File: src/rtl/jzjpcc_mmio_input_conditioner.sv
// MMIO input conditioner: synchronise, word-debounce and publish
// a raw external input word with change pulse, rise flags and count.
module jzjpcc_mmio_input_conditioner #(
  parameter int WIDTH           = 32,
  parameter int SYNC_STAGES     = 2,
  parameter int DEBOUNCE_CYCLES = 1000,
  parameter int COUNT_WIDTH     = 16
) (
  input  logic                   clock,
  input  logic                   reset,
  input  logic [WIDTH-1:0]       rawIn,
  input  logic [WIDTH-1:0]       clearFlags,
  output logic [WIDTH-1:0]       stableValue,
  output logic                   changePulse,
  output logic [WIDTH-1:0]       risingFlags,
  output logic [COUNT_WIDTH-1:0] changeCount
);

  localparam int CNT_W = $clog2(DEBOUNCE_CYCLES + 1);
  localparam logic [CNT_W-1:0] CNT_LAST = CNT_W'(DEBOUNCE_CYCLES - 1);
  localparam logic [CNT_W-1:0] CNT_DONE = CNT_W'(DEBOUNCE_CYCLES);

  logic [WIDTH-1:0]       sync_q [SYNC_STAGES];
  logic [WIDTH-1:0]       sync_out;

  logic [WIDTH-1:0]       cand_q,   cand_d;
  logic [CNT_W-1:0]       cnt_q,    cnt_d;
  logic [WIDTH-1:0]       stable_q, stable_d;
  logic                   pulse_q,  pulse_d;
  logic [WIDTH-1:0]       flags_q,  flags_d;
  logic [COUNT_WIDTH-1:0] count_q,  count_d;

  logic                   accept;
  logic                   changed;
  logic [WIDTH-1:0]       rise;

  assign sync_out = sync_q[SYNC_STAGES-1];

  // Shift the raw word through the synchroniser chain.
  always_ff @(posedge clock or posedge reset) begin
    if (reset) begin
      for (int k = 0; k < SYNC_STAGES; k++) begin
        sync_q[k] <= '0;
      end
    end else begin
      sync_q[0] <= rawIn;
      for (int k = 1; k < SYNC_STAGES; k++) begin
        sync_q[k] <= sync_q[k-1];
      end
    end
  end

  // Word-level debounce: any bit change restarts the timer;
  // the counter parks at CNT_DONE once the candidate is accepted.
  always_comb begin
    cand_d = cand_q;
    cnt_d  = cnt_q;
    accept = 1'b0;
    if (sync_out != cand_q) begin
      cand_d = sync_out;
      cnt_d  = '0;
    end else if (cnt_q == CNT_LAST) begin
      accept = 1'b1;
      cnt_d  = CNT_DONE;
    end else if (cnt_q < CNT_LAST) begin
      cnt_d = cnt_q + CNT_W'(1);
    end
  end

  // Derive published state; an identical rewrite is invisible.
  always_comb begin
    changed  = accept && (cand_q != stable_q);
    rise     = changed ? (cand_q & ~stable_q) : '0;
    stable_d = accept ? cand_q : stable_q;
    pulse_d  = changed;
    flags_d  = (flags_q & ~clearFlags) | rise;
    count_d  = count_q + COUNT_WIDTH'(changed);
  end

  // Register debounce and output state.
  always_ff @(posedge clock or posedge reset) begin
    if (reset) begin
      cand_q   <= '0;
      cnt_q    <= '0;
      stable_q <= '0;
      pulse_q  <= 1'b0;
      flags_q  <= '0;
      count_q  <= '0;
    end else begin
      cand_q   <= cand_d;
      cnt_q    <= cnt_d;
      stable_q <= stable_d;
      pulse_q  <= pulse_d;
      flags_q  <= flags_d;
      count_q  <= count_d;
    end
  end

  assign stableValue = stable_q;
  assign changePulse = pulse_q;
  assign risingFlags = flags_q;
  assign changeCount = count_q;

endmodule

File: config.mk
export PLATFORM = ihp-sg13g2
export DESIGN_NAME = jzjpcc_mmio_input_conditioner
export DESIGN_NICKNAME = d
export VERILOG_FILES = /design/src/rtl/jzjpcc_mmio_input_conditioner.sv
export SDC_FILE = /design/constraint.sdc
export NUM_CORES = 1
export LEC_CHECK = 0
export ABC_AREA = 1
export BUFFER_PORTS_ARGS = -buffer_cell sg13g2_buf_2
export CAP_MARGIN = 20
export CELL_PAD_IN_SITES_DETAIL_PLACEMENT = 0
export CELL_PAD_IN_SITES_GLOBAL_PLACEMENT = 2
export CORE_MARGIN = 20
export CORE_UTILIZATION = 34
export CTS_CLUSTER_DIAMETER = 50
export DETAILED_ROUTE_END_ITERATION = 10
export PLACE_DENSITY_LB_ADDON = 0.15
export SYNTH_ARGS = -nofsm -noshare
export SYNTH_HDL_FRONTEND = slang
export SYNTH_SLANG_ARGS = --single-unit
File: constraint.sdc
create_clock -name clock -period 4.4 [get_ports clock]
set_clock_uncertainty 0.15 [all_clocks]
set_input_delay 0.88 -clock clock [delete_from_list [all_inputs] [get_ports clock]]
set_output_delay 0.88 -clock clock [all_outputs]
set_load 0.02 [all_outputs]
File: ihp-sg13g2_excerpts/config.mk
# Some lines of ihp-sg13g2/config.mk
# The design's config.mk overrides what is set with ?=.
export DONT_USE_CELLS += \
sg13g2_lgcp_1 \
sg13g2_sighold \
sg13g2_slgcp_1 \
sg13g2_dfrbp_2
export CORE_MARGIN ?= 17.5
export PLACE_DENSITY ?= 0.65
export MIN_ROUTING_LAYER    ?= Metal2
export MAX_ROUTING_LAYER    ?= Metal5
File: ihp-sg13g2_excerpts/tech.lef
# Some lines of ihp-sg13g2/lef/sg13g2_tech.lef
LAYER Metal1
  TYPE ROUTING ;
  DIRECTION HORIZONTAL ;
  PITCH 0.42 ;
  WIDTH 0.16 ;
END Metal1
LAYER Metal2
  TYPE ROUTING ;
  DIRECTION VERTICAL ;
  PITCH 0.48 ;
  WIDTH 0.20 ;
END Metal2
LAYER Metal3
  TYPE ROUTING ;
  DIRECTION HORIZONTAL ;
  PITCH 0.42 ;
  WIDTH 0.20 ;
END Metal3
LAYER Metal4
  TYPE ROUTING ;
  DIRECTION VERTICAL ;
  PITCH 0.48 ;
  WIDTH 0.20 ;
END Metal4
LAYER Metal5
  TYPE ROUTING ;
  DIRECTION HORIZONTAL ;
  PITCH 0.42 ;
  WIDTH 0.20 ;
END Metal5
# Some lines of ihp-sg13g2/lef/sg13g2_stdcell.lef
SITE CoreSite
  CLASS CORE ;
  SIZE 0.48 BY 3.78 ;
END CoreSite
File: ihp-sg13g2_excerpts/setRC.tcl
# Some lines of ihp-sg13g2/setRC.tcl
# kohm/um and pF/um, for estimates until the routed wires are extracted.
set_layer_rc -layer Metal2 -resistance 2.53519E-03 -capacitance 1.69121E-04
set_layer_rc -layer Metal3 -resistance 1.54329E-03 -capacitance 1.82832E-04
set_layer_rc -layer Metal4 -resistance 6.31424E-04 -capacitance 1.66454E-04
set_layer_rc -layer Metal5 -resistance 6.84051E-04 -capacitance 8.57431E-05
set_wire_rc -signal -resistance 2.07259E-03 -capacitance 1.73072E-04
set_wire_rc -clock -resistance 2.48603E-03 -capacitance 1.44812E-04
File: ihp-sg13g2_excerpts/cells.lib
/* Excerpt of the cell library that the flow read, with its values unchanged. It holds, for a
   selection of cell families, the type with the most total area after synthesis of the first run.
   Some cells of the worst setup path after synthesis of the first run are included. Some of that
   path's arcs have their delay table, with only the index points near the path's slews and loads.
   Where several tables fit an arc's edges, the slowest sets its delay; tables that set no delay on
   this path are left out. Further tables are examples, with their first few index points only.
   Everything else is left out. */
/* ihp-sg13g2/lib/sg13g2_stdcell_typ_1p20V_25C.lib */
library (sg13g2_stdcell_typ_1p20V_25C) {
  delay_model : table_lookup;
  capacitive_load_unit (1,pf);
  leakage_power_unit : "1pW";
  time_unit : "1ns";
  voltage_unit : "1V";
  nom_temperature : 25;
  nom_voltage : 1.2;
  operating_conditions (sg13g2_stdcell_typ_1p20V_25C) {
    process : 1;
    temperature : 25;
    voltage : 1.2;
  }
  power_lut_template (POWER_7x7ds1) {
    variable_1 : input_transition_time;
    variable_2 : total_output_net_capacitance;
  }
  lu_table_template (TIMING_DELAY_7x7ds1) {
    variable_1 : input_net_transition;
    variable_2 : total_output_net_capacitance;
  }
  power_lut_template (passive_POWER_7x1ds1) {
    variable_1 : input_transition_time;
  }
  cell (sg13g2_dfrbpq_1) {
    area : 48.9888;
    cell_leakage_power : 510.516;
    pin (Q) {
      direction : "output";
      function : "IQ";
      timing () {
        related_pin : "CLK";
        timing_sense : non_unate;
        timing_type : rising_edge;
        cell_rise (TIMING_DELAY_7x7ds1) {
          index_1 ("0.0186, 0.0966");
          index_2 ("0.001, 0.0234");
          values ( \
            "0.156312, 0.221556", \
            "0.193883, 0.259702" \
          );
        }
      }
    }
    pin (CLK) {
      direction : "input";
      capacitance : 0.00276968;
      internal_power () {
        rise_power (passive_POWER_7x1ds1) {
          index_1 ("0.0186, 0.0966, 0.174");
          values ( \
            "0.0110468, 0.0106605, 0.0106869" \
          );
        }
      }
    }
    pin (D) {
      direction : "input";
      capacitance : 0.00141962;
    }
    pin (RESET_B) {
      direction : "input";
      capacitance : 0.00508666;
    }
    ff (IQ,IQN) {
      clear : "RESET_B'";
      clocked_on : "CLK";
      next_state : "D";
    }
  }
  cell (sg13g2_nand2_1) {
    area : 7.2576;
    cell_leakage_power : 81.2456;
    pin (Y) {
      direction : "output";
      function : "!(A*B)";
      timing () {
        related_pin : "B";
        timing_sense : negative_unate;
        timing_type : combinational;
        cell_rise (TIMING_DELAY_7x7ds1) {
          index_1 ("0.0186, 0.0966");
          index_2 ("0.001, 0.0234");
          values ( \
            "0.0264791, 0.090237", \
            "0.0522366, 0.133473" \
          );
        }
      }
      internal_power () {
        related_pin : "B";
        rise_power (POWER_7x7ds1) {
          index_1 ("0.0186, 0.0966, 0.174");
          index_2 ("0.001, 0.0234, 0.039");
          values ( \
            "0.00191815, 0.00206323, 0.00203896", \
            "0.00176814, 0.00192937, 0.00193448", \
            "0.00188254, 0.00186873, 0.00190522" \
          );
        }
      }
    }
    pin (A) {
      direction : "input";
      capacitance : 0.00288593;
    }
    pin (B) {
      direction : "input";
      capacitance : 0.00297812;
    }
  }
  cell (sg13g2_nor2_1) {
    area : 7.2576;
    cell_leakage_power : 82.9235;
    pin (Y) {
      direction : "output";
      function : "!(A+B)";
    }
    pin (A) {
      direction : "input";
      capacitance : 0.00304068;
    }
    pin (B) {
      direction : "input";
      capacitance : 0.00291906;
    }
  }
  cell (sg13g2_nor2_2) {
    area : 10.8864;
    pin (Y) {
      direction : "output";
      function : "!(A+B)";
      timing () {
        related_pin : "A";
        timing_sense : negative_unate;
        timing_type : combinational;
        cell_rise (TIMING_DELAY_7x7ds1) {
          index_1 ("0.0186, 0.0966");
          index_2 ("0.001, 0.0234");
          values ( \
            "0.0393946, 0.106203", \
            "0.0627281, 0.136898" \
          );
        }
      }
    }
    pin (A) {
      direction : "input";
      capacitance : 0.00580332;
    }
    pin (B) {
      direction : "input";
      capacitance : 0.00560432;
    }
  }
  cell (sg13g2_o21ai_1) {
    area : 9.072;
    cell_leakage_power : 126.64;
    pin (Y) {
      direction : "output";
      function : "!((A1+A2)*B1)";
    }
    pin (A1) {
      direction : "input";
      capacitance : 0.00337155;
    }
    pin (A2) {
      direction : "input";
      capacitance : 0.0033406;
    }
    pin (B1) {
      direction : "input";
      capacitance : 0.00320963;
    }
  }
  cell (sg13g2_xnor2_1) {
    area : 14.5152;
    cell_leakage_power : 194.767;
    pin (Y) {
      direction : "output";
      function : "!(A^B)";
      timing () {
        related_pin : "A";
        timing_sense : positive_unate;
        timing_type : combinational;
        when : "B";
        cell_rise (TIMING_DELAY_7x7ds1) {
          index_1 ("0.0186, 0.0966");
          index_2 ("0.001, 0.0234, 0.039");
          values ( \
            "0.0729248, 0.140903, 0.184162", \
            "0.10391, 0.172873, 0.216345" \
          );
        }
      }
    }
    pin (A) {
      direction : "input";
      capacitance : 0.00562179;
    }
    pin (B) {
      direction : "input";
      capacitance : 0.00508831;
    }
  }
}
# Cells and area after synthesis of the first run, for the excerpt's cell types
# lib_cell n total_area_um2
set synth_cell_usage {}
lappend synth_cell_usage {dfrbpq_1 187 9160.9}
lappend synth_cell_usage {nand2_1 92 667.7}
lappend synth_cell_usage {xnor2_1 39 566.1}
lappend synth_cell_usage {o21ai_1 61 553.4}
lappend synth_cell_usage {nor2_1 66 479.0}
lappend synth_cell_usage {nor2_2 2 21.8}
lappend synth_cell_usage {{types not in the excerpt (15)} 208 1696.5}
lappend synth_cell_usage {total 655 13145.3}

# Worst setup path after synthesis of the first run, arc by arc
# No wires, ideal clock.
dict set report synth_launch {
  kind {register to register}
  launch_clock_arrival_ns 0.0000
}
# lib_cell arc edges input_slew_ns fanout output_load_pF cell_delay_ns
set synth_path_arcs {}
lappend synth_path_arcs {dfrbpq_1 {CLK -> Q} {rise -> rise} 0.0000 4 0.0152 0.1887}
lappend synth_path_arcs {xnor2_1 {A -> Y} {rise -> rise} 0.0718 1 0.0031 0.1005}
lappend synth_path_arcs {nand2_1 {B -> Y} {rise -> fall} 0.0604 1 0.0031 0.0575}
lappend synth_path_arcs {nor2_1 {A -> Y} {fall -> rise} 0.0376 1 0.0031 0.0601}
lappend synth_path_arcs {nand2_1 {B -> Y} {rise -> fall} 0.0477 1 0.0058 0.0654}
lappend synth_path_arcs {nor2_2 {A -> Y} {fall -> rise} 0.0500 2 0.0057 0.0634}
lappend synth_path_arcs {nand3_1 {B -> Y} {rise -> fall} 0.0468 1 0.0026 0.0724}
lappend synth_path_arcs {buf_2 {A -> X} {fall -> fall} 0.0511 3 0.0105 0.0890}
lappend synth_path_arcs {nor3_2 {C -> Y} {fall -> rise} 0.0305 4 0.0141 0.1092}
lappend synth_path_arcs {nand4_1 {A -> Y} {rise -> fall} 0.1250 3 0.0136 0.1980}
lappend synth_path_arcs {nor3_2 {C -> Y} {fall -> rise} 0.1916 4 0.0141 0.1531}
lappend synth_path_arcs {nand3_1 {A -> Y} {rise -> fall} 0.1453 4 0.0159 0.1855}
lappend synth_path_arcs {nor3_2 {C -> Y} {fall -> rise} 0.1658 4 0.0141 0.1475}
lappend synth_path_arcs {nand3_1 {A -> Y} {rise -> fall} 0.1418 4 0.0156 0.1820}
lappend synth_path_arcs {nor3_2 {C -> Y} {fall -> rise} 0.1629 3 0.0111 0.1321}
lappend synth_path_arcs {nand3_1 {A -> Y} {rise -> fall} 0.1246 1 0.0029 0.0881}
lappend synth_path_arcs {nand2_1 {B -> Y} {fall -> rise} 0.0668 1 0.0014 0.0438}
dict set report synth_capture {
  arrival_ns 1.9363
  t_required_ns 4.1313
  path_slack_ns 2.1950
}

==> run_results.csv, run 1 <==
group,metric,value,unit
power,power_switching_share,0.143,
logic_synthesis,synth_top_area_share,0.697,
grt,grt_pass1_wl,38100,um
power,comb_power_share,0.021,
logic_synthesis,ys_seq_elements,187,
logic_synthesis,synth_fp_nets,721,
clock_tree,cts_hold_buf,0,
critical_path,critPathMaxFanout,8,
detailed_routing,drtIter0Drc,125,
logic_synthesis,seq_area_frac_synth,0.697,
detailed_routing,avgViaCountPerCell,5.55,
power,total_leakage_power,1.47,uW
status,violations,"fanout limit",
status,outcome,"finished, violations left",
place,dp_hpwl,20600,um
grt,grt_use_total,0.0616,
detailed_routing,routed-wl-metal3,12700,um
floorplan,nWellTaps,0,
timing,fin_tns_setup,0,ns
clock_tree,clk_path_buf_depth,3,
place,gp_congestion,0.534,
detailed_routing,drt_wl_total,25500,um
cells_and_area,area_growth,21.7,%
run,cap_viol_max_count,0,
floorplan,io_pins,147,
timing,grt_setup_unrepaired,"false",
timing,drv_fanout,1,
logic_synthesis,synth.area.top_cells,"dfrbpq_1, nand2_1, xnor2_1, o21ai_1, nor2_1",
clock_tree,cts.sinks,187,
power,p_int,3430,uW
logic_synthesis,yosysWarnings,1,
floorplan,rows,51,
timing,fin_crit_sh,0.664,
critical_path,worstSetupStartpointType,"flop",
cells_and_area,stdcell_count,854,
timing,worst_slew_pin_slew,0.335,ns
cells_and_area,num_antenna_cells,0,
floorplan,die_h,237,um
detailed_routing,drtAntennaViolNets,0,
critical_path,cp.arrival,3.02,ns
floorplan,dieWidth,237,um
detailed_routing,drc,0,
cells_and_area,nets,917,
grt,antenna_found_initial,0,
clock_tree,cts_resized,0,
critical_path,critPathRequiredTime,4.50,ns
logic_synthesis,synthCells,655,
clock_tree,clkLatencyLatePin,0.37,ns
cells_and_area,fillers,2276,
power,cellPowerDensity,251,nW/um2
detailed_routing,wl_per_cell,29.9,um
critical_path,critPathKind,"flop to flop",
detailed_routing,first_pass_iters,4,
power,p_clk_frac,0.397,
clock_tree,cts-htree-levels,5,
timing,setup_viol,0,
power,totalPowerFinal,4010,uW
grt,grt_max_degree,17,
cells_and_area,final_layout_size_suffix_gt1_frac,0.239,
logic_synthesis,synth_top_area_cell,"dfrbpq_1",
place,port_buffers,146,
clock_tree,cts_buffers,49,
power,switchingPower,575,uW
logic_synthesis,avgSynthCellArea,20.1,um2
clock_tree,cts_tree,"built",
floorplan,die_area,56000,um2
timing,post-route-min-period,2.92,ns
timing,relSlewSlack,0.867,
grt,grt_pass1_vias,5306,
clock_tree,cts.reportedPaths.clkPinSlew,0.03,ns
hold_path,min_path_type,"flop to flop",
floorplan,coreArea,37800,um2
power,seq_power_share,0.581,
clock_tree,cts_setup_buffers,0,
detailed_routing,wl_metal2,12800,um
logic_synthesis,synthesis.area,13100,um2
power,power.ir.vdd_worst,3970,uV
cells_and_area,final_core_util,0.423,
logic_synthesis,yosys.cell_types.count,21,
detailed_routing,dr_total_vias,4739,
clock_tree,root_buffer,"buf_8",
floorplan,start_util,0.347,
critical_path,setup.worst_path.end_class,"flop",
timing,drv_slew,0,
detailed_routing,metal4_length,135,um
place,dp.cells,800,
grt,grt_overflow,0,
timing,finalHoldViolations,0,
timing,max_freq,0.342,GHz
==> synth_stat cells <==
cell type and count:
nand2b_1 41, nor2b_1 5, nand4_1 2, buf_1 43, nor2_1 66, xnor2_1 39
nor3_1 6, nor2_2 2, xor2_1 6, and3_1 1, nand2_1 92, buf_2 1
nor4_1 1, inv_1 54, a21oi_1 32, o21ai_1 61, and2_1 1, nand2b_2 1
dfrbpq_1 187, nand3_1 9, nor3_2 5
==> per-stage QoR <==
| step | instance area (um2) | setup WS (ns) | hold WS, ns |
|---|---|---|---|
| 6_report | 16000 | 1.48 | 0.0408 |
| 5_1_grt | 16000 | 1.08 | 0.0433 |
| 4_1_cts | 16000 | 1.41 | 0.0352 |
| 3_5_place_dp | 14500 | 1.42 | 0.0342 |
| 3_3_place_gp | 14500 | 1.61 | 0.0345 |
| 2_1_floorplan | 13100 | 1.55 | 0.0336 |
==> layout make-up <==
type                            count  area [um2]  share of cell area
Inverter                           54         296              0.0185
Timing Repair Buffer              189        1640               0.102
Multi-Input combinational cell    370        3370               0.211
Clock inverter                      5        27.2             0.00170
Clock buffer                       49        1500              0.0940
Sequential cell                   187        9160               0.573
==> state kept, by name, summed over array words and instances (netlist names) <==
register,flops
stableValue,32
cnt_q,10
cand_q,32
sync_q,32
sync_out,32
changeCount,16
risingFlags,32
changePulse,1
==> critical path, cell delays in order, from the launching register on <==
cell and delay (ns):
dfrbpq_1 0.22, xnor2_1 0.12, nand2_1 0.08, nor2_1 0.09, nand2_1 0.11, nor2_2 0.09
nand3_1 0.30, nor3_2 0.20, nand4_1 0.27, nor3_2 0.19, nand3_1 0.22, nor3_2 0.18
nand3_1 0.23, nor3_2 0.17, nand3_1 0.12, nand2_1 0.06
==> power groups by stage <==
stage                     sequential, uW  clock (uW)  combinational (uW)
after floorplan                     2350           0                53.1
after detailed placement            2350           0                88.8
after global placement              2350           0                88.6
final                               2330        1590                86.1
after CTS                           2330        1620                89.2
after global routing                2330        1690                97.7
==> layer usage <==
layer	vias to the layer above	share of wire	GRT usage
Metal1	2597	-	-
Metal2	2126	0.50	0.140
Metal3	16	0.50	0.109
Metal4	0	0.0053	0
Metal5	-	0	0
==> cells in the final DEF, fill, tap and decap left out, types with 6 or more instances in the layout <==
master    netlist  layout
a21oi_1        32      32
buf_1          43      43
buf_16          0      16
buf_2           1     146
buf_8           0      33
dfrbpq_1      187     187
inv_1          54      58
nand2_1        92      92
nand2b_1       41      41
nand3_1         9       9
nor2_1         66      66
nor3_1          6       6
o21ai_1        61      61
xnor2_1        39      39
xor2_1          6       6
==> logic make-up after synthesis <==
logic type / after synthesis / share of synthesized area
AOI/OAI and AO/OA: 93 / 0.0642
xor gates and xnor gates: 45 / 0.0497
buffers and inverters: 98 / 0.0468
DFF: 187 / 0.697
and+or+nand+nor: 232 / 0.142
==> path summary, 6_finish.rpt <==
check                                       from                          end  slack, ns  cells past startpoint
max in group asynchronous                  reset  stableValue[18]$_DFFE_PP0P_       2.54                      6
hold / removal              sync_q[53]$_DFF_PP0_       sync_out[21]$_DFF_PP0_       0.04                      0
setup / recovery           cand_q[4]$_DFFE_PP0P_    changeCount[15]$_DFF_PP0_       1.48                     15
min in group asynchronous                  reset         sync_q[38]$_DFF_PP0_       0.60                      2
hold reg to reg             sync_q[53]$_DFF_PP0_       sync_out[21]$_DFF_PP0_       0.04                      0
setup reg to reg           cand_q[4]$_DFFE_PP0P_    changeCount[15]$_DFF_PP0_       1.48                     15
No activity file was read; power rests on OpenSTA's default activity.
==> run 2, diff against run 1 <==
==> constraint.sdc (replaced) <==
create_clock -name clock -period 2.6 [get_ports clock]
set_clock_uncertainty 0.15 [all_clocks]
set_input_delay 0.52 -clock clock [delete_from_list [all_inputs] [get_ports clock]]
set_output_delay 0.52 -clock clock [all_outputs]
set_load 0.02 [all_outputs]
==> run 2 against run 1 <==
Net effect:
- the flow still finishes with violations (fanout limit)
- via count rose by 2.4%
- worst hold slack lost 0.0022 ns
- sequential cell count stayed put
- total power rose by 70%
- critical path depth grew 2
- clock-buffer cell count is the same
- maximum frequency increased by 25%
- utilization up 0.38 points
- first-iteration DRC count up 26%
- setup slack got worse by 1.2 ns
- die area did not move
- largest cell class unchanged
- largest power group unchanged
==> run_results.csv, run 2 (synthesis gave the netlist of run 1 again) <==
group,metric,value,unit
grt,grt_max_degree,17,
detailed_routing,drtAntennaViolNets,0,
critical_path,critPathKind,"flop to flop",
timing,worst_slack,0.255,ns
detailed_routing,dr_total_vias,4851,
detailed_routing,metal4_length,57,um
clock_tree,cts-htree-levels,5,
detailed_routing,drc,0,
critical_path,reg2reg_slack,0.25,ns
detailed_routing,routed-wl-metal3,12800,um
floorplan,die_h,237,um
floorplan,dieWidth,237,um
floorplan,rows,51,
place,place_ws,0.0806,ns
power,comb_power_share,0.022,
floorplan,coreArea,37800,um2
clock_tree,cts_buffers,49,
power,cellPowerDensity,421,nW/um2
detailed_routing,wl_per_cell,30.1,um
grt,grt_overflow,0,
grt,grt_use_total,0.0630,
detailed_routing,wl_metal2,13400,um
run,cap_viol_max_count,0,
clock_tree,clk_path_buf_depth,3,
timing,grt_setup_unrepaired,"false",
place,dp.cells,810,
critical_path,setup.worst_path.end_class,"flop",
detailed_routing,drtIter0Drc,157,
grt,grt_pass1_vias,5352,
cells_and_area,final_layout_size_suffix_gt1_frac,0.242,
timing,finalHoldViolations,0,
critical_path,critPathMaxFanout,4,
clock_tree,clkLatencyLatePin,0.37,ns
clock_tree,cts.reportedPaths.clkPinSlew,0.03,ns
floorplan,start_util,0.347,
floorplan,nWellTaps,0,
place,port_buffers,146,
place,dp_hpwl,21000,um
critical_path,cp.arrival,2.45,ns
cells_and_area,nets,934,
cells_and_area,num_antenna_cells,0,
clock_tree,cts_hold_buf,0,
grt,antenna_found_initial,0,
status,outcome,"finished, violations left",
power,p_int,5810,uW
power,total_leakage_power,1.46,uW
power,seq_power_share,0.580,
cells_and_area,stdcell_count,871,
timing,post-route-min-period,2.35,ns
timing,drv_fanout,1,
hold_path,min_path_type,"flop to flop",
timing,worst_slew_pin_slew,0.267,ns
power,switchingPower,984,uW
detailed_routing,first_pass_iters,4,
clock_tree,root_buffer,"buf_8",
floorplan,die_area,56000,um2
power,power_switching_share,0.145,
grt,grt_pass1_wl,39000,um
status,violations,"fanout limit",
timing,drv_slew,0,
cells_and_area,mostFrequentLayoutCells,"dfrbpq_1, buf_2, nand2_1",
power,p_clk_frac,0.398,
critical_path,worstSetupStartpointType,"flop",
critical_path,critPathRequiredTime,2.71,ns
timing,setup_viol,0,
timing,relSlewSlack,0.894,
detailed_routing,highest_layer,"Metal4",
timing,fin_tns_setup,0,ns
cells_and_area,final_common_cell,"dfrbpq_1",
power,power.ir.vdd_worst,5710,uV
detailed_routing,drt_wl_total,26200,um
timing,fin_crit_sh,0.902,
detailed_routing,avgViaCountPerCell,5.57,
place,gp_congestion,0.530,
clock_tree,cts.sinks,187,
cells_and_area,area_growth,22.8,%
timing,max_freq,0.426,GHz
floorplan,io_pins,147,
clock_tree,cts_tree,"built",
[run 2: cell type report]
cell class	count	area, um2
clock inverters	5	27.2
flip-flops and latches	187	9160
multi-input cells	370	3380
inverters	54	296
fillers	2278	21700
clock buffers	49	1500
repair buffers	206	1770
[run 2: what timing repair did]
action / in CTS / in global routing
setup buffers: 0 / 7
gates resized for setup: 0 / 2
endpoints found under the setup margin: 0 / 3
endpoints found under the hold margin: 0 / 0
[run 2: per-stage QoR]
step	util	hold slack [ns]	total power, uW	area, um2
4_1_cts	0.425	0.0374	6840	16100
3_3_place_gp	0.384	0.0347	4130	14500
6_report	0.426	0.0386	6800	16100
5_1_grt	0.426	0.0407	6990	16100
2_1_floorplan	-	0.0336	4070	13100
3_5_place_dp	0.384	0.0342	4130	14500
[run 2: worst max-delay path: stages (launching register included)]
cell      delay, ns
dfrbpq_1       0.23
xnor2_1        0.12
nand2_1        0.07
nor2_1         0.08
nand2_1        0.11
nor2_2         0.09
nand3_1        0.14
nor3_2         0.11
nand4_1        0.17
nor3_2         0.17
nand3_1        0.14
nor3_2         0.16
nand3_1        0.11
buf_4          0.10
nor2_1         0.09
nand3_1        0.10
nand2_1        0.05
nand2_1        0.04
[run 2: final timing paths]
check / from / end / depth (start not counted)
setup / recovery: cand_q[11]$_DFFE_PP0P_ / changeCount[15]$_DFF_PP0_ / 17
hold / removal: sync_q[59]$_DFF_PP0_ / sync_out[27]$_DFF_PP0_ / 0
setup reg to reg: cand_q[11]$_DFFE_PP0P_ / changeCount[15]$_DFF_PP0_ / 17
hold reg to reg: sync_q[59]$_DFF_PP0_ / sync_out[27]$_DFF_PP0_ / 0
max in group asynchronous: reset / risingFlags[6]$_DFF_PP0_ / 5
min in group asynchronous: reset / stableValue[28]$_DFFE_PP0P_ / 2
[run 2: metal layers]
layer   up-vias  track usage
Metal1     2628            -
Metal2     2207        0.144
Metal3       16        0.111
Metal4        0            0
Metal5        -            0
[run 2: power by group through the flow]
| stage | Sequential (uW) | Clock (uW) | Combinational, uW |
|---|---|---|---|
| final | 3950 | 2700 | 150 |
| after global routing | 3950 | 2870 | 168 |
| after CTS | 3950 | 2740 | 154 |
| after detailed placement | 3980 | 0 | 153 |
| after global placement | 3980 | 0 | 152 |
| after floorplan | 3980 | 0 | 89.8 |
==> run 3, diff against run 2 <==
--- a/config.mk
+++ b/config.mk
@@ -11,7 +11,7 @@
 export CELL_PAD_IN_SITES_DETAIL_PLACEMENT = 0
 export CELL_PAD_IN_SITES_GLOBAL_PLACEMENT = 2
 export CORE_MARGIN = 20
-export CORE_UTILIZATION = 34
+export CORE_UTILIZATION = 38
 export CTS_CLUSTER_DIAMETER = 50
 export DETAILED_ROUTE_END_ITERATION = 10
 export PLACE_DENSITY_LB_ADDON = 0.15
==> constraint.sdc (replaced) <==
create_clock -name clock -period 2.2 [get_ports clock]
set_clock_uncertainty 0.15 [all_clocks]
set_input_delay 0.44 -clock clock [delete_from_list [all_inputs] [get_ports clock]]
set_output_delay 0.44 -clock clock [all_outputs]
set_load 0.02 [all_outputs]
==> run 3 against run 2 <==
Net effect:
- the run ends with fanout limit, setup timing unresolved
- routed wire length is 0.67% higher
- clock power is 19% higher
- final area is 5.9% higher
- global-route usage is 0.61 points higher
- die area is 8.8% lower
- first-iteration DRC count is 37% higher
- sequential cell count stayed put
- clock-buffer cell count stayed put
- total power is 19% higher
- setup slack worse by 0.31 ns
- utilization is 8.1 points higher
- critical endpoint unchanged
- largest cell class unchanged
==> run_results.csv, run 3 (synthesis gave the netlist of run 1 again) <==
group,metric,value,unit
place,gp_congestion,0.548,
cells_and_area,fillers,1909,
timing,fin_crit_sh,1.03,
timing,post-route-min-period,2.26,ns
power,power.ir.vdd_worst,6950,uV
floorplan,nWellTaps,0,
detailed_routing,drtIter0Drc,215,
grt,antenna_found_initial,0,
detailed_routing,avgViaCountPerCell,5.44,
critical_path,critPathMaxFanout,3,
grt,grt_use_metal2,0.162,
place,dp_hpwl,20700,um
grt,top_usage_layer,"Metal2",
status,outcome,"finished, violations left",
clock_tree,cts_buffers,49,
timing,setup_viol,2,
clock_tree,cts.reportedPaths.clkPinSlew,0.03,ns
cells_and_area,nets,1010,
timing,max_freq,0.443,GHz
cells_and_area,regArea,9210,um2
detailed_routing,drtAntennaViolNets,0,
timing,worst_slack,-0.0590,ns
place,place_ws,-0.0360,ns
clock_tree,clkLatencyLatePin,0.39,ns
cells_and_area,stdcell_count,947,
power,total_leakage_power,1.15,uW
timing,worst_slew_pin_slew,0.235,ns
grt,grt_pass1_vias,5585,
critical_path,rr_worst_depth,15,
detailed_routing,wl_per_cell,27.9,um
hold_path,worstHoldPathCells,1,
cells_and_area,num_antenna_cells,0,
timing,relSlewSlack,0.906,
clock_tree,root_buffer,"buf_8",
cells_and_area,final_layout_size_suffix_gt1_frac,0.273,
critical_path,setup.worst_path.end_class,"flop",
detailed_routing,dr_total_vias,5147,
critical_path,critPathKind,"flop to flop",
power,cellPowerDensity,474,nW/um2
timing,drv_fanout,1,
grt,grt_overflow,0,
place,dp.cells,834,
clock_tree,cts-htree-levels,5,
timing,grt_setup_unrepaired,"true",
clock_tree,cts_tree,"built",
detailed_routing,drt_wl_total,26400,um
floorplan,dieWidth,226,um
critical_path,path_cells,"nand4_1, nand2b_2, nor3_2, nand3_1, nor3_2, nand4_1, nor3_2, nand3_1, nor3_2, nand3_1, buf_1, nor2_2, nand3_1, nand2_1, nand2_1",
critical_path,path_depth,15,
clock_tree,cts.sinks,187,
place,port_buffers,146,
floorplan,start_util,0.390,
timing,finalHoldViolations,0,
timing,fin_tns_setup,-0.0701,ns
cells_and_area,mostFrequentLayoutCells,"dfrbpq_1, buf_2, buf_1",
clock_tree,clk_path_buf_depth,3,
grt,grt_max_degree,17,
floorplan,rows,48,
floorplan,coreArea,33700,um2
floorplan,die_h,226,um
timing,drv_slew,0,
critical_path,crit_path_max_incr_delay,0.19,ns
cells_and_area,final_common_cell,"dfrbpq_1",
critical_path,cp.arrival,2.37,ns
critical_path,crit_family,"simple AND/OR/NAND/NOR gates",
critical_path,crit_buf_inv,1,
detailed_routing,drc,0,
detailed_routing,first_pass_iters,4,
critical_path,worstSetupStartpointType,"flop",
floorplan,io_pins,147,
run,cap_viol_max_count,0,
cells_and_area,multi_input_area,3450,um2
status,violations,"fanout limit, setup timing",
grt,grt_pass1_wl,39600,um
critical_path,cp_slowest_cell,"dfrbpq_1",
cells_and_area,area_growth,30.1,%
critical_path,critPathRequiredTime,2.31,ns
grt,grt_use_total,0.0691,
grt,use_metal4,0,
hold_path,min_path_type,"input pin to flop",
floorplan,die_area,51100,um2
grt,grtUsagemetal3,0.119,
[run 3: cell count changes in the layout (fill, tap and decap cells not counted), moves of 27 or more]
cell,previous run,this run
buf_1,55,96
dfrbpq_1,187,160
dfrbpq_2,0,27
dlygate4sd3_1,0,31
[run 3: final timing paths]
path | from | slack (ns) | endpoint
max | cnt_q[9]$_DFFE_PP0P_ | -0.06 | changeCount[15]$_DFF_PP0_
min | rawIn[25] | 0.03 | sync_q[57]$_DFF_PP0_
max reg2reg | cnt_q[9]$_DFFE_PP0P_ | -0.06 | changeCount[15]$_DFF_PP0_
min reg2reg | sync_q[61]$_DFF_PP0_ | 0.04 | sync_out[29]$_DFF_PP0_
max in group asynchronous | reset | 1.07 | risingFlags[31]$_DFF_PP0_
min in group asynchronous | reset | 0.15 | sync_q[60]$_DFF_PP0_
[run 3: worst register-to-register path, stage delays in order, from the launching register on]
cell and delay, ns:
dfrbpq_1 0.19, nand4_1 0.17, nand2b_2 0.16, nor3_2 0.08
nand3_1 0.19, nor3_2 0.14, nand4_1 0.18, nor3_2 0.12
nand3_1 0.15, nor3_2 0.11, nand3_1 0.16, buf_1 0.11
nor2_2 0.07, nand3_1 0.08, nand2_1 0.04, nand2_1 0.04
[run 3: timing repair]
item,CTS,global route
endpoints found under the hold margin,31,0
setup endpoints to repair,2,27
resized for setup,20,33
pin swaps,4,18
hold buffers,31,0
setup buffers,28,10
[run 3: cell type report]
cell class,count,area share
Clock buffer,49,0.0880
Clock inverter,5,0.00159
Inverter,54,0.0175
Sequential cell,187,0.539
Timing Repair Buffer,282,0.153
Multi-Input combinational cell,370,0.202
[run 3: routing by layer]
layer,part of all wire,wire length [um],vias to the layer above
Metal5,0,0,-
Metal4,0.0050,132,0
Metal3,0.48,12700,24
Metal2,0.51,13600,2341
Metal1,-,-,2782
[run 3: where the power goes]
part           switching, uW  internal (uW)
clock                   1030           2160
sequential              30.0           4640
combinational            116            117
[run 3: per-stage QoR]
stage / hold WS (ns) / total power [uW] / cell area [um2] / util
2_1_floorplan: 0.0336 / 4800 / 13200 / -
3_3_place_gp: 0.0348 / 4880 / 14700 / 0.437
3_5_place_dp: 0.0342 / 4890 / 14700 / 0.437
4_1_cts: 0.00479 / 8130 / 17000 / 0.505
5_1_grt: 0.0168 / 8330 / 17100 / 0.507
6_report: 0.0269 / 8100 / 17100 / 0.507
